===== src/rtl/serial_adder_pkg.sv =====
// Shared definitions for the bit-serial adder: FSM state encoding.
package serial_adder_pkg;

    typedef enum logic [1:0] {
        S_IDLE = 2'd0,
        S_RUN  = 2'd1,
        S_DONE = 2'd2
    } state_t;

endpackage


===== src/rtl/full_adder.sv =====
// One-bit full adder cell used as the bit-slice of the serial adder.
module full_adder (
    input  logic a,
    input  logic b,
    input  logic cin,
    output logic s,
    output logic cout
);

    assign s    = a ^ b ^ cin;
    assign cout = (a & b) | (cin & (a ^ b));

endmodule


===== src/rtl/serial_adder.sv =====
// Bit-serial WIDTH-bit adder: one full_adder cell, LSB first, result after WIDTH RUN cycles.
module serial_adder
    import serial_adder_pkg::*;
#(
    parameter int WIDTH = 8
) (
    input  logic             clk,
    input  logic             rst,
    input  logic             start,
    input  logic [WIDTH-1:0] a,
    input  logic [WIDTH-1:0] b,
    input  logic             cin,
    output logic             busy,
    output logic             done,
    output logic [WIDTH-1:0] sum,
    output logic             cout
);

    localparam int CNT_W = $clog2(WIDTH);
    localparam logic [CNT_W-1:0] LAST_BIT = CNT_W'(WIDTH - 1);

    state_t           state;
    state_t           state_next;
    logic [WIDTH-1:0] sh_a;
    logic [WIDTH-1:0] sh_b;
    logic [WIDTH-1:0] sh_sum;
    logic [WIDTH-1:0] sum_next;
    logic             carry;
    logic [CNT_W-1:0] cnt;
    logic             fa_s;
    logic             fa_cout;
    logic             accept;
    logic             last_bit;

    full_adder u_fa (
        .a    (sh_a[0]),
        .b    (sh_b[0]),
        .cin  (carry),
        .s    (fa_s),
        .cout (fa_cout)
    );

    // New sum bit enters at the MSB so that after WIDTH shifts bit 0 lands in place.
    assign sum_next = {fa_s, {(WIDTH-1){1'b0}}} | (sh_sum >> 1);
    assign accept   = start && (state != S_RUN);
    assign last_bit = (state == S_RUN) && (cnt == LAST_BIT);

    always_ff @(posedge clk) begin
        if (rst) begin
            state <= S_IDLE;
        end else begin
            state <= state_next;
        end
    end

    always_comb begin
        state_next = state;
        case (state)
            S_IDLE:  if (start) state_next = S_RUN;
            S_RUN:   if (cnt == LAST_BIT) state_next = S_DONE;
            S_DONE:  state_next = start ? S_RUN : S_IDLE;
            default: state_next = S_IDLE;
        endcase
    end

    always_comb begin
        busy = (state == S_RUN);
        done = (state == S_DONE);
    end

    always_ff @(posedge clk) begin
        if (rst) begin
            sh_a   <= '0;
            sh_b   <= '0;
            sh_sum <= '0;
            carry  <= 1'b0;
            cnt    <= '0;
            sum    <= '0;
            cout   <= 1'b0;
        end else if (accept) begin
            sh_a  <= a;
            sh_b  <= b;
            carry <= cin;
            cnt   <= '0;
        end else if (state == S_RUN) begin
            sh_a   <= sh_a >> 1;
            sh_b   <= sh_b >> 1;
            sh_sum <= sum_next;
            carry  <= fa_cout;
            cnt    <= cnt + 1'b1;
            if (last_bit) begin
                sum  <= sum_next;
                cout <= fa_cout;
            end
        end
    end

endmodule

===== config.mk =====
export PLATFORM = asap7
export DESIGN_NAME = serial_adder
export DESIGN_NICKNAME = d
export VERILOG_FILES = /design/src/rtl/serial_adder_pkg.sv /design/src/rtl/full_adder.sv /design/src/rtl/serial_adder.sv
export SDC_FILE = /design/constraint.sdc
export NUM_CORES = 1
export LEC_CHECK = 0
export BUFFER_PORTS_ARGS = -buffer_cell BUFx2_ASAP7_75t_R
export CAP_MARGIN = 40
export CORE_UTILIZATION = 55
export CORNER = TC
export CTS_CLUSTER_SIZE = 25
export DETAILED_ROUTE_END_ITERATION = 12
export MAX_ROUTING_LAYER = M5
export PLACE_DENSITY = 0.84
export SLEW_MARGIN = 20
export SYNTH_ARGS = -nofsm -noshare
export SYNTH_HDL_FRONTEND = slang
export SYNTH_SLANG_ARGS = --single-unit

===== constraint.sdc =====
# times in ps, capacitances in fF
create_clock -name clk -period 540 [get_ports clk]
set_clock_uncertainty 15 [all_clocks]
set_input_delay 54 -clock clk [delete_from_list [all_inputs] [get_ports clk]]
set_output_delay 54 -clock clk [all_outputs]
set_load 5 [all_outputs]

* Yosys cells after proc, flatten, opt, wreduce, memory -nomap -nowiden
Cells that the tools add are included.
** Cells by class
- Add/sub/neg operators :: 1
- Equality and inequality tests :: 6
- Multiplexer cells :: 10
- Bitwise logic cells :: 7
- Reductions and logical operators :: 8
** Operators by type and width (number)
- 2-to-1 mux 8 bit :: 4
- bitwise OR 8 x 7 -> 8 bit :: 1
- one-hot mux 2 bit (3 select lines) :: 1
- 2-to-1 mux 2 bit :: 2
- inequality test 2 x 1 -> 1 bit, second input constant :: 2
- AND reduction 2 bit :: 2
- adder 3 x 1 -> 3 bit, second input constant :: 1
- == test 3 bit, second input constant :: 1
- 2-to-1 mux 1 bit :: 3
- AND reduction 3 bit :: 1
- AND 1 bit :: 2
- == test 2 x 1 -> 1 bit, second input constant :: 1
- == test 2 bit, second input constant :: 1
- logical AND 1 bit :: 2
- zero test 2 bit :: 1
- inequality test 2 bit, second input constant :: 1
- nonzero test 2 bit :: 1
- OR reduction 2 bit :: 1
- XOR 1 bit :: 2
- NOT 1 bit :: 1
- bitwise OR 1 bit :: 1
** Word-level totals
- Flip-flop bits (word level) :: 39
- Input bits :: 20
- Output and inout port bits :: 11
- Logic and storage cells :: 40

* Longest topological paths before layout
Gate-level depths: netlist of the first run.
- Depth in word-level cells :: 5
- Gate-level depth with buffers :: 5
- Gate-level depth less buffers :: 4

* By module
A second synthesis of the first run with hierarchy kept.
** Second synthesis, totals
- Cells, all modules :: 181
- Area total of the unflattened synthesis :: 25.209 sq um
** Modules (own cells, without submodules)
- serial_adder :: instances 1, cells each 178, area each 24.859 sq um, sequential area each 11.081 sq um
- full_adder :: instances 1, cells each 3, area each 0.350 sq um, sequential area each 0.000 sq um

* Worst setup path before layout of the first run
Ideal clock, no wire load.
- Kind :: flip-flop to output port
- Start :: register state[0]
- End :: output port busy
- Arrival :: 179.3 ps
- Required time :: 471.0 ps
- Slack :: 291.7 ps
- Stages on the path, launching flop included :: 6
- Buffers on the path :: 2
- Cell sequence :: DFFHQNx1 -> INVx3 -> BUFx12f -> NAND2x2 -> BUFx6f -> INVx1
** On the way
- Longest elaborated chain between the ends :: 1
** RTL lines
- start: declaration :: line serial_adder.sv:22 : state_t state;
- start signal: assignment :: line serial_adder.sv:52 : state <= state_next;
- == test 2 x 1 -> 1 bit :: line serial_adder.sv:67 : busy = (state == S_RUN);
- end: declaration :: line serial_adder.sv:13 : output logic busy,
Every way passes these cells.

* Worst setup path after layout of the first run
- Start :: register state[1]
- End :: output port busy
The elaborated chain is that of the path after synthesis.

==> results.md, run 1 <==
- Clock sink count: 38
- Unrepaired setup endpoints after global routing: false
- WL per Instance: 1.65 um
- Final net count: 228
- Measured slew at the worst slew-check pin: 148 ps
- Status: completed
- Most common cell after layout, fill and taps aside: DFFHQNx1
- Skew-Pair Late Insertion Delay: 53 ps
- Die Area: 82.6 sq um
- HP Class: input pin to flop
- Post-synthesis adder-cell area fraction: 0.738%
- Placer Congestion: 0.516
- PwrDens: 5730 nW/um^2
- Drt drc: 0
- I/O pins: 31
- Pin count of the biggest net entering global routing: 36
- Starting Density: 58.4%
- FMAX: 2.59 GHz
- CTS tree: built
- Largest family of logic cells by synthesized area: compound AO/OA/AOI/OAI gates
- Crit path launch type: flop
- Most frequent cells in the layout: DFFHQNx1 (38), BUFx2 (35), INVx1 (32)
- Worst endpoint required time: 471 ps
- H-tree lvl count: 2
- Yosys top cell area share: 40.1%
- Sequential share of power: 54.6%
- XOR/XNOR share of the synthesized area: 0%
- Netlist cell types: 30
- Final wirelength: 425 um
- Average size of a mapped cell: 0.149 sq um
- YS warnings: 1
- Synth Cell Area: 27.7 sq um
- Final Cycle Share: 71.4%
- Post-DRT Antenna Nets: 0
- Sw Ratio: 25.2%
- Router iterations before antenna repair: 4
- Die span in y: 9.09 um
- Core area: 47.4 sq um
- WL M2: 177 um
- Area delta synth->final: 8.07%
- HPWL after detailed placement: 279 um
- Final Hold Vio Count: 0
- Hold Buf Count CTS: 0
- Clock-pin slew on the worst setup and hold paths: 35 ps
- Post-CTS sizing: 0
- Predominant post-synthesis flop cell: DFFHQNx1
- Sequential area share after synthesis: 40.1%
- Max Fanout on Critical Path: 25
- First-pass GRT wire length: 703 um
- CP endpoint kind: output pin
- Finish-stage setup viols: 0
- Pleak: 23.0 nW
- Internal power: 0.128 mW
- GRT Overall Usage: 8.97%
- Vias in the first global route: 1,618
- Critical Path AT: 317 ps
- Simple-gate share of the synthesized area: 16.1%
- Cell Rows: 25
- Setup TNS: 0 ps
- Rel. slew slack: 53.8%
- Clock share of power: 29.9%
- Chip Width: 9.09 um
- Syn Inst Count: 186
- M3 routed WL: 186 um
- Initial drt markers: 84
- Yosys top cell by area: DFFHQNx1
- Number of buffers created by CTS: 5
- Clock Tree Buf Depth: 2
- Max-cap viol count: 0
- Number of synthesized register bits: 38
- Share of cells above drive strength 1: 35.3%
- Count of pins over their slew limit: 0
- Root buffer cell: BUFx2
- M4 routed WL: 42 um
- Asr flop ratio synth: 0%
- P_sw: 0.0431 mW
- Grt ovf: 0
- Antenna cells: 0
- Crit path kind: flop to output pin
- Compound-Gate Fraction of Synth Area: 29.3%
- Design Area, Final: 29.9 sq um
- Logic pwr share: 15.6%
- Post-CTS setup buffer count: 0
- Area contributors post-synth: DFFHQNx1 (40%), AO221x1 (7.9%), OA211x2 (7.2%)
- Placed Instance Area: 29.1 sq um
- VDD IR max: 1.29 mV
- Syn Nets: 207
- Detailed-route via count: 1,757
- Port Buffers: 30
- Vias/cell: 6.84
- Min Tclk post-route: 386 ps
## cell type report
cell class                 count  area (sq um)
inverter                      34          1.55
multi-input combinational     97          12.8
tap                           50          1.46
sequential                    38          11.1
clock buffer                   7         0.773
timing repair buffer          31          2.27
fill                         246          17.5
## power groups by stage
stage / Clock (mW) / Sequential [mW] / Combinational (mW)
4_1_cts: 0.0516 / 0.0934 / 0.0266
3_5_place_dp: 0 / 0.0969 / 0.0265
3_3_place_gp: 0 / 0.0969 / 0.0264
2_1_floorplan: 0 / 0.0966 / 0.0268
5_1_grt: 0.0543 / 0.0936 / 0.0280
6_report: 0.0511 / 0.0934 / 0.0266
## sequential cells by signal (all words and copies together) (netlist names)
| name | cells |
|---|---|
| sh_b | 8 |
| sum | 8 |
| sh_a | 8 |
| sh_sum | 7 |
| cout | 1 |
| state | 2 |
| cnt | 3 |
| carry | 1 |
## worst paths after layout
| check | start | to | slack [ps] | depth (start not counted) |
|---|---|---|---|---|
| hold reg to reg | sh_sum[1]$_SDFFE_PP0P_ | sh_sum[1]$_SDFFE_PP0P_ | 42 | 1 |
| hold / removal | rst | sh_sum[7]$_SDFFE_PP0P_ | 26 | 2 |
| setup / recovery | state[1]$_SDFFE_PP0P_ | busy | 154 | 4 |
| setup reg to reg | state[1]$_SDFFE_PP0P_ | sh_b[0]$_SDFFE_PP0P_ | 253 | 3 |
## metal layers
layer	global-route usage, %	part of all wire (%)
M5	2.92	4.5
M7	-	0
M2	16.8	42
M6	-	0
M3	11.6	44
M4	2.69	9.9
## worst max-delay path, cell delays in order, from the launching register on
cell and delay (ps):
DFFHQNx1 95, BUFx3 55, NAND2x2 57, INVx1 17, BUFx2 31
## metrics by stage
stage                     std cells  total power, mW  setup slack (ps)  hold WS, ps  util [%]
final                           257            0.171               154         26.2      63.1
after global routing            257            0.176               141         25.1      63.1
after CTS                       257            0.172               157         24.8      63.1
after detailed placement        250            0.123               220         42.7      61.4
after global placement          250            0.123               225         42.9      61.4
after floorplan                 186            0.123               292         40.5         -
## logic make-up after synthesis
family,after synthesis
adders and majority gates,1
DFF,38
AOI/OAI and AO/OA,56
buffers and inverters,51
and+or+nand+nor,40
## synth_stat cells (2+ instances only)
library cell,n
OA21x2,2
INVx3,2
AND2x2,3
AND3x2,2
DFFHQNx1,38
BUFx2,4
AND3x1,2
AOI21x1,2
AOI211x1,9
AO221x1,15
BUFx3,4
AOI221x1,7
AO21x1,3
AND3x4,6
BUFx12f,3
INVx1,32
OA211x2,17
AND4x1,4
BUFx6f,5
NOR2x1,16
(Power assumes the default switching activity.)
==> run 2: changes to the inputs <==
==> constraint.sdc (replaced) <==
# times in ps, capacitances in fF
create_clock -name clk -period 366 [get_ports clk]
set_clock_uncertainty 15 [all_clocks]
set_input_delay 36.6 -clock clk [delete_from_list [all_inputs] [get_ports clk]]
set_output_delay 36.6 -clock clk [all_outputs]
set_load 5 [all_outputs]
==> run 2 against run 1 <==
Clock power rose by 22%. Cell area increased by 0.39%. Worst hold slack got worse by 21 ps. Combinational power grew 50%. Critical path depth stayed put.
==> results.md, run 2 (same netlist as run 1, synthesis figures left out) <==
- Port Buffers: 30
- Chip Width: 9.09 um
- Clock Tree Buf Depth: 2
- Critical Path AT: 241 ps
- Rel. slew slack: 52.3%
- Drt drc: 0
- Pre-CTS setup slack: 112 ps
- Worst Reg-to-Reg Cells: 4
- Vias/cell: 6.62
- Design Area, Final: 30.0 sq um
- FF-to-FF End: sh_a[2]$_SDFFE_PP0P_
- Skew-Pair Late Insertion Delay: 54 ps
- Core area: 47.4 sq um
- Setup crit end: busy
- Setup TNS: 0 ps
- Clock share of power: 25.9%
- I/O pins: 31
- HPWL after detailed placement: 291 um
- Min Tclk post-route: 293 ps
- P_sw: 0.0661 mW
- Pin count of the biggest net entering global routing: 36
- Logic pwr share: 16.6%
- First-pass GRT wire length: 739 um
- Vias in the first global route: 1,680
- Most frequent cells in the layout: DFFHQNx1 (38), BUFx2 (35), INVx1 (32)
- H-tree lvl count: 2
- Antenna cells: 0
- GRT Overall Usage: 9.28%
- Starting Density: 58.4%
- Measured slew at the worst slew-check pin: 153 ps
- Finish-stage setup viols: 0
- Placed Instance Area: 29.4 sq um
- Area delta synth->final: 8.49%
- Post-DRT Antenna Nets: 0
- Hold Buf Count CTS: 0
- PwrDens: 8000 nW/um^2
- Unrepaired setup endpoints after global routing: false
- Pleak: 23.1 nW
- Initial drt markers: 63
- Final Non-Filler Cells: 261
- Crit path launch type: flop
- Clock-pin slew on the worst setup and hold paths: 37 ps
- Sequential share of power: 57.4%
- Final net count: 231
- Worst endpoint required time: 314 ps
- Count of pins over their slew limit: 0
- Crit path kind: flop to output pin
- Number of buffers created by CTS: 5
- Die Area: 82.6 sq um
- FMAX: 3.42 GHz
- CP endpoint kind: output pin
- HP Class: input pin to flop
- VDD IR max: 1.63 mV
- WL per Instance: 1.65 um
- Router iterations before antenna repair: 5
- Final Cycle Share: 80.0%
- Placer Congestion: 0.533
- Final Hold Vio Count: 0
- Post-CTS setup buffer count: 0
- Status: completed
- Crit. Startpoint: state[0]$_SDFFE_PP0P_
- Most common cell after layout, fill and taps aside: DFFHQNx1
- Slack of the critical path: 73.3 ps
- Clock sink count: 38
- Final wirelength: 430 um
- Die span in y: 9.09 um
- Max Fanout on Critical Path: 13
- Cell Rows: 25
- Sw Ratio: 27.6%
- FILL cells: 231
- Hold path cells: 2
- Worst R2R Start: state[0]$_SDFFE_PP0P_
- Grt ovf: 0
- Detailed-route via count: 1,727
- CTS tree: built
- Internal power: 0.174 mW
- Share of cells above drive strength 1: 36.5%
- Max-cap viol count: 0
- Placed insts: 253
- Largest regs: sh_a: 8 flops, sh_b: 8 flops, sum: 8 flops
- Setup slack on the worst flop-to-flop path: 114 ps
- Post-CTS sizing: 0
- Root buffer cell: BUFx2
-- run 2: cell types whose count changed in the layout (fill, tap and decap cells not counted) --
cell / before / now
INVx3: 2 / 4
BUFx10: 2 / 0
BUFx4f: 0 / 1
BUFx3: 1 / 4
-- run 2: layout make-up --
| cell class | count | area, sq um | share of cell area [%] |
|---|---|---|---|
| Clock buffer | 6 | 0.481 | 1.60 |
| Tap cell | 50 | 1.46 | 4.86 |
| Clock inverter | 2 | 0.146 | 0.486 |
| Inverter | 34 | 1.55 | 5.15 |
| Sequential cell | 38 | 11.1 | 36.9 |
| Multi-Input combinational cell | 97 | 12.8 | 42.5 |
| Timing Repair Buffer | 34 | 2.54 | 8.45 |
-- run 2: how the worst min path moves through the flow --
stage / from / endpoint / slack [ps]
after detailed placement: sh_sum[5]$_SDFFE_PP0P_ / sh_sum[5]$_SDFFE_PP0P_ / 43
final: rst / state[0]$_SDFFE_PP0P_ / 5
after global routing: rst / state[0]$_SDFFE_PP0P_ / 3
after CTS: rst / state[0]$_SDFFE_PP0P_ / 4
after floorplan: sh_sum[1]$_SDFFE_PP0P_ / sh_sum[1]$_SDFFE_PP0P_ / 41
after global placement: sh_sum[5]$_SDFFE_PP0P_ / sh_sum[5]$_SDFFE_PP0P_ / 42
-- run 2: per-stage QoR --
| step | utilization [%] | hold slack (ps) | total power, mW |
|---|---|---|---|
| after floorplan | - | 40.5 | 0.182 |
| after global placement | 62.0 | 42.2 | 0.183 |
| after detailed placement | 62.0 | 42.8 | 0.183 |
| after CTS | 63.3 | 3.73 | 0.241 |
| after global routing | 63.3 | 3.41 | 0.247 |
| final | 63.3 | 5.46 | 0.240 |
-- run 2: critical path: stages, from the launching register on --
cell and delay (ps):
DFFHQNx1 87, INVx3 18, NAND2x2 35, INVx1 15, BUFx2 30
-- run 2: power by group through the flow --
stage          sequential, mW  combinational (mW)  clock, mW
2_1_floorplan           0.142              0.0395          0
3_3_place_gp            0.143              0.0395          0
3_5_place_dp            0.143              0.0399          0
4_1_cts                 0.138              0.0400     0.0631
5_1_grt                 0.138              0.0421     0.0665
6_report                0.138              0.0399     0.0622
-- run 2: metal layers --
layer / global-route usage [%] / wire [um] / share of wire [%]
M6: - / 0 / 0
M4: 3.05 / 43 / 10
M2: 16.9 / 176 / 41
M3: 12.5 / 189 / 44
M7: - / 0 / 0
M5: 2.54 / 20 / 4.7
==> run 3: changes to the inputs <==
--- a/config.mk
+++ b/config.mk
@@ -5,14 +5,15 @@
 export SDC_FILE = /design/constraint.sdc
 export NUM_CORES = 1
 export LEC_CHECK = 0
+export ABC_AREA = 1
 export BUFFER_PORTS_ARGS = -buffer_cell BUFx2_ASAP7_75t_R
 export CAP_MARGIN = 40
-export CORE_UTILIZATION = 55
+export CORE_UTILIZATION = 52
 export CORNER = TC
 export CTS_CLUSTER_SIZE = 25
 export DETAILED_ROUTE_END_ITERATION = 12
 export MAX_ROUTING_LAYER = M5
-export PLACE_DENSITY = 0.84
+export PLACE_DENSITY = 0.83
 export SLEW_MARGIN = 20
 export SYNTH_ARGS = -nofsm -noshare
 export SYNTH_HDL_FRONTEND = slang
==> constraint.sdc (replaced) <==
# times in ps, capacitances in fF
create_clock -name clk -period 267 [get_ports clk]
set_clock_uncertainty 15 [all_clocks]
set_input_delay 26.7 -clock clk [delete_from_list [all_inputs] [get_ports clk]]
set_output_delay 26.7 -clock clk [all_outputs]
set_load 5 [all_outputs]
==> run 3 against run 2 <==
Worst setup slack lost 53 ps. Worst hold slack lost 1.4 ps. Critical path depth shrank 1. Routed wire length grew 14%. Die area grew 9.2%. Sequential share of layout area shrank 6.1 points. Via count grew 16%. Non-clock buffer count grew 41. Global-route usage grew 0.40 points. Register-to-register slack lost 90 ps. Utilization grew 2.8 points.
==> results.md, run 3 <==
- XOR/XNOR share of the synthesized area: 0.548%
- Number of buffers created by CTS: 5
- CTS tree: built
- Status: completed
- Post-synthesis adder-cell area fraction: 0.698%
- Placed Instance Area: 32.4 sq um
- Yosys top cell area share: 37.9%
- Core area: 54.3 sq um
- GRT Overall Usage: 9.69%
- Predominant post-synthesis flop cell: DFFHQNx1
- Sequential share of power: 53.8%
- Crit path kind: flop to output pin
- Area contributors post-synth: DFFHQNx1 (38%), AOI21x1 (18%), NOR3x1 (8.8%)
- Initial drt markers: 15
- Clock Tree Buf Depth: 2
- Starting Density: 53.8%
- Min Tclk post-route: 247 ps
- Synth Cell Area: 29.2 sq um
- CP endpoint kind: output pin
- Design Area, Final: 35.9 sq um
- Grt ovf: 0
- Clock-pin slew on the worst setup and hold paths: 34 ps
- Vias in the first global route: 2,052
- Detailed-route via count: 2,005
- Vias/cell: 5.88
- Final Cycle Share: 92.3%
- Most frequent cells in the layout: BUFx2 (72), AOI21x1 (45), DFFHQNx1 (38)
- Simple-gate share of the synthesized area: 23.6%
- Syn Inst Count: 216
- P_sw: 0.0982 mW
- Worst endpoint required time: 225 ps
- Final net count: 307
- Final Non-Filler Cells: 341
- Largest family of logic cells by synthesized area: compound AO/OA/AOI/OAI gates
- Rel. slew slack: 66.5%
- Average size of a mapped cell: 0.135 sq um
- Sequential area share after synthesis: 37.9%
- Hold Slack: 4.02 ps
- Port Buffers: 30
- Share of cells above drive strength 1: 33.1%
- Root buffer cell: BUFx2
- Skew-Pair Late Insertion Delay: 53 ps
- Critical Path AT: 205 ps
- Asr flop ratio synth: 0%
- First-pass GRT wire length: 874 um
- Logic pwr share: 18.7%
- Router iterations before antenna repair: 2
- Die Area: 90.2 sq um
- VDD IR max: 2.38 mV
- Overall power: 0.341 mW
- Syn Nets: 237
- Die span in y: 9.50 um
- Setup TNS: 0 ps
- Synth top cells by count: AOI21x1 (45), DFFHQNx1 (38), INVx1 (34), NAND2x1 (22), NOR3x1 (16)
- Antenna cells: 0
- Final wirelength: 492 um
- Placer Congestion: 0.546
- Clock share of power: 27.5%
- Area delta synth->final: 22.7%
- Sw Ratio: 28.8%
- FMAX: 4.06 GHz
- YS warnings: 1
- Post-CTS sizing: 0
- Pleak: 29.2 nW
- Most common cell after layout, fill and taps aside: BUFx2
- Utilization after layout: 66.1%
- Finish-stage setup viols: 0
- Max Fanout on Critical Path: 4
- Netlist cell types: 25
- Drt drc: 0
- Unrepaired setup endpoints after global routing: false
- Pre-CTS setup slack: 29.9 ps
- Chip Width: 9.50 um
- FILL cells: 269
- Placed insts: 295
- PwrDens: 9490 nW/um^2
- Most common cell in the netlist: AOI21x1
- H-tree lvl count: 2
- Yosys top cell by area: DFFHQNx1
- Pin count of the biggest net entering global routing: 25
- HP Class: input pin to flop
- Post-DRT Antenna Nets: 0
- Count of pins over their slew limit: 0
- Clock sink count: 38
- Final Hold Vio Count: 0
- Crit path launch type: flop
- Largest regs: sh_a: 8 flops, sh_b: 8 flops, sum: 8 flops
- WL per Instance: 1.44 um
- Internal power: 0.242 mW
- Max-cap viol count: 0
- Compound-Gate Fraction of Synth Area: 26.8%
- Cell Rows: 27
- I/O pins: 31
- Number of synthesized register bits: 38
- Slack of the critical path: 20.5 ps
- Measured slew at the worst slew-check pin: 107 ps
- HPWL after detailed placement: 326 um
[run 3: cell types whose count changed in the layout (fill, tap and decap cells not counted), sizes merged, moves of 7 or more]
| cell | change |
|---|---|
| AO221 | -15 |
| AND3 | -9 |
| AOI221 | -7 |
| NAND2 | +21 |
| AOI21 | +43 |
| NOR3 | +15 |
| OA211 | -17 |
| AOI211 | -7 |
| OAI21 | +10 |
| BUF | +43 |
[run 3: area by class of cell]
class	count	area, sq um	area share (%)
Sequential cell	38	11.1	30.9
Timing Repair Buffer	75	5.70	15.9
Clock buffer	8	0.714	1.99
Tap cell	54	1.57	4.39
Inverter	36	1.72	4.79
Multi-Input combinational cell	130	15.1	42.1
[run 3: worst paths after layout]
path,start,endpoint,slack (ps),cells past startpoint
max,state[0]$_SDFFE_PP0P_,done,20,3
min reg2reg,sh_sum[5]$_SDFFE_PP0P_,sh_sum[4]$_SDFFE_PP0P_,39,1
min,rst,sh_sum[4]$_SDFFE_PP0P_,4,4
max reg2reg,state[0]$_SDFFE_PP0P_,sum[2]$_SDFFE_PP0P_,24,5
[run 3: repair_timing]
item / CTS / global route
endpoints found under the setup margin: 1 / 0
hold buffers: 37 / 0
endpoints found under the hold margin: 23 / 0
setup buffers: 1 / 0
[run 3: kinds of logic (layout without fill, tap and decap cells)]
family | after synthesis | after routing
flip-flops | 38 | 38
buffers and inverters | 48 | 119
XOR/XNOR | 1 | 1
AND/OR/NAND/NOR | 61 | 61
AO/OA/AOI/OAI | 67 | 67
adder cells (fa/ha/maj) | 1 | 1
[run 3: critical path: stages, from the launching register on]
cell and delay, ps:
DFFHQNx1 89, INVx8 19, NOR2x1 12, BUFx2 32
[run 3: metal layers]
metal / wire length, um / part of all wire (%) / up-vias / track usage, %
M7: 0 / 0 / - / -
M6: 0 / 0 / 0 / -
M5: 20 / 4.1 / 0 / 2.78
M4: 39 / 7.9 / 27 / 2.02
M3: 239 / 49 / 79 / 14.5
M2: 192 / 39 / 1070 / 17.0
M1: - / - / 829 / -
[run 3: power by group through the flow]
stage / Sequential (mW) / Clock [mW] / Combinational (mW)
final: 0.183 / 0.0937 / 0.0636
after global routing: 0.184 / 0.100 / 0.0670
after CTS: 0.183 / 0.0953 / 0.0638
after detailed placement: 0.191 / 0 / 0.0541
after global placement: 0.191 / 0 / 0.0539
after floorplan: 0.189 / 0 / 0.0478
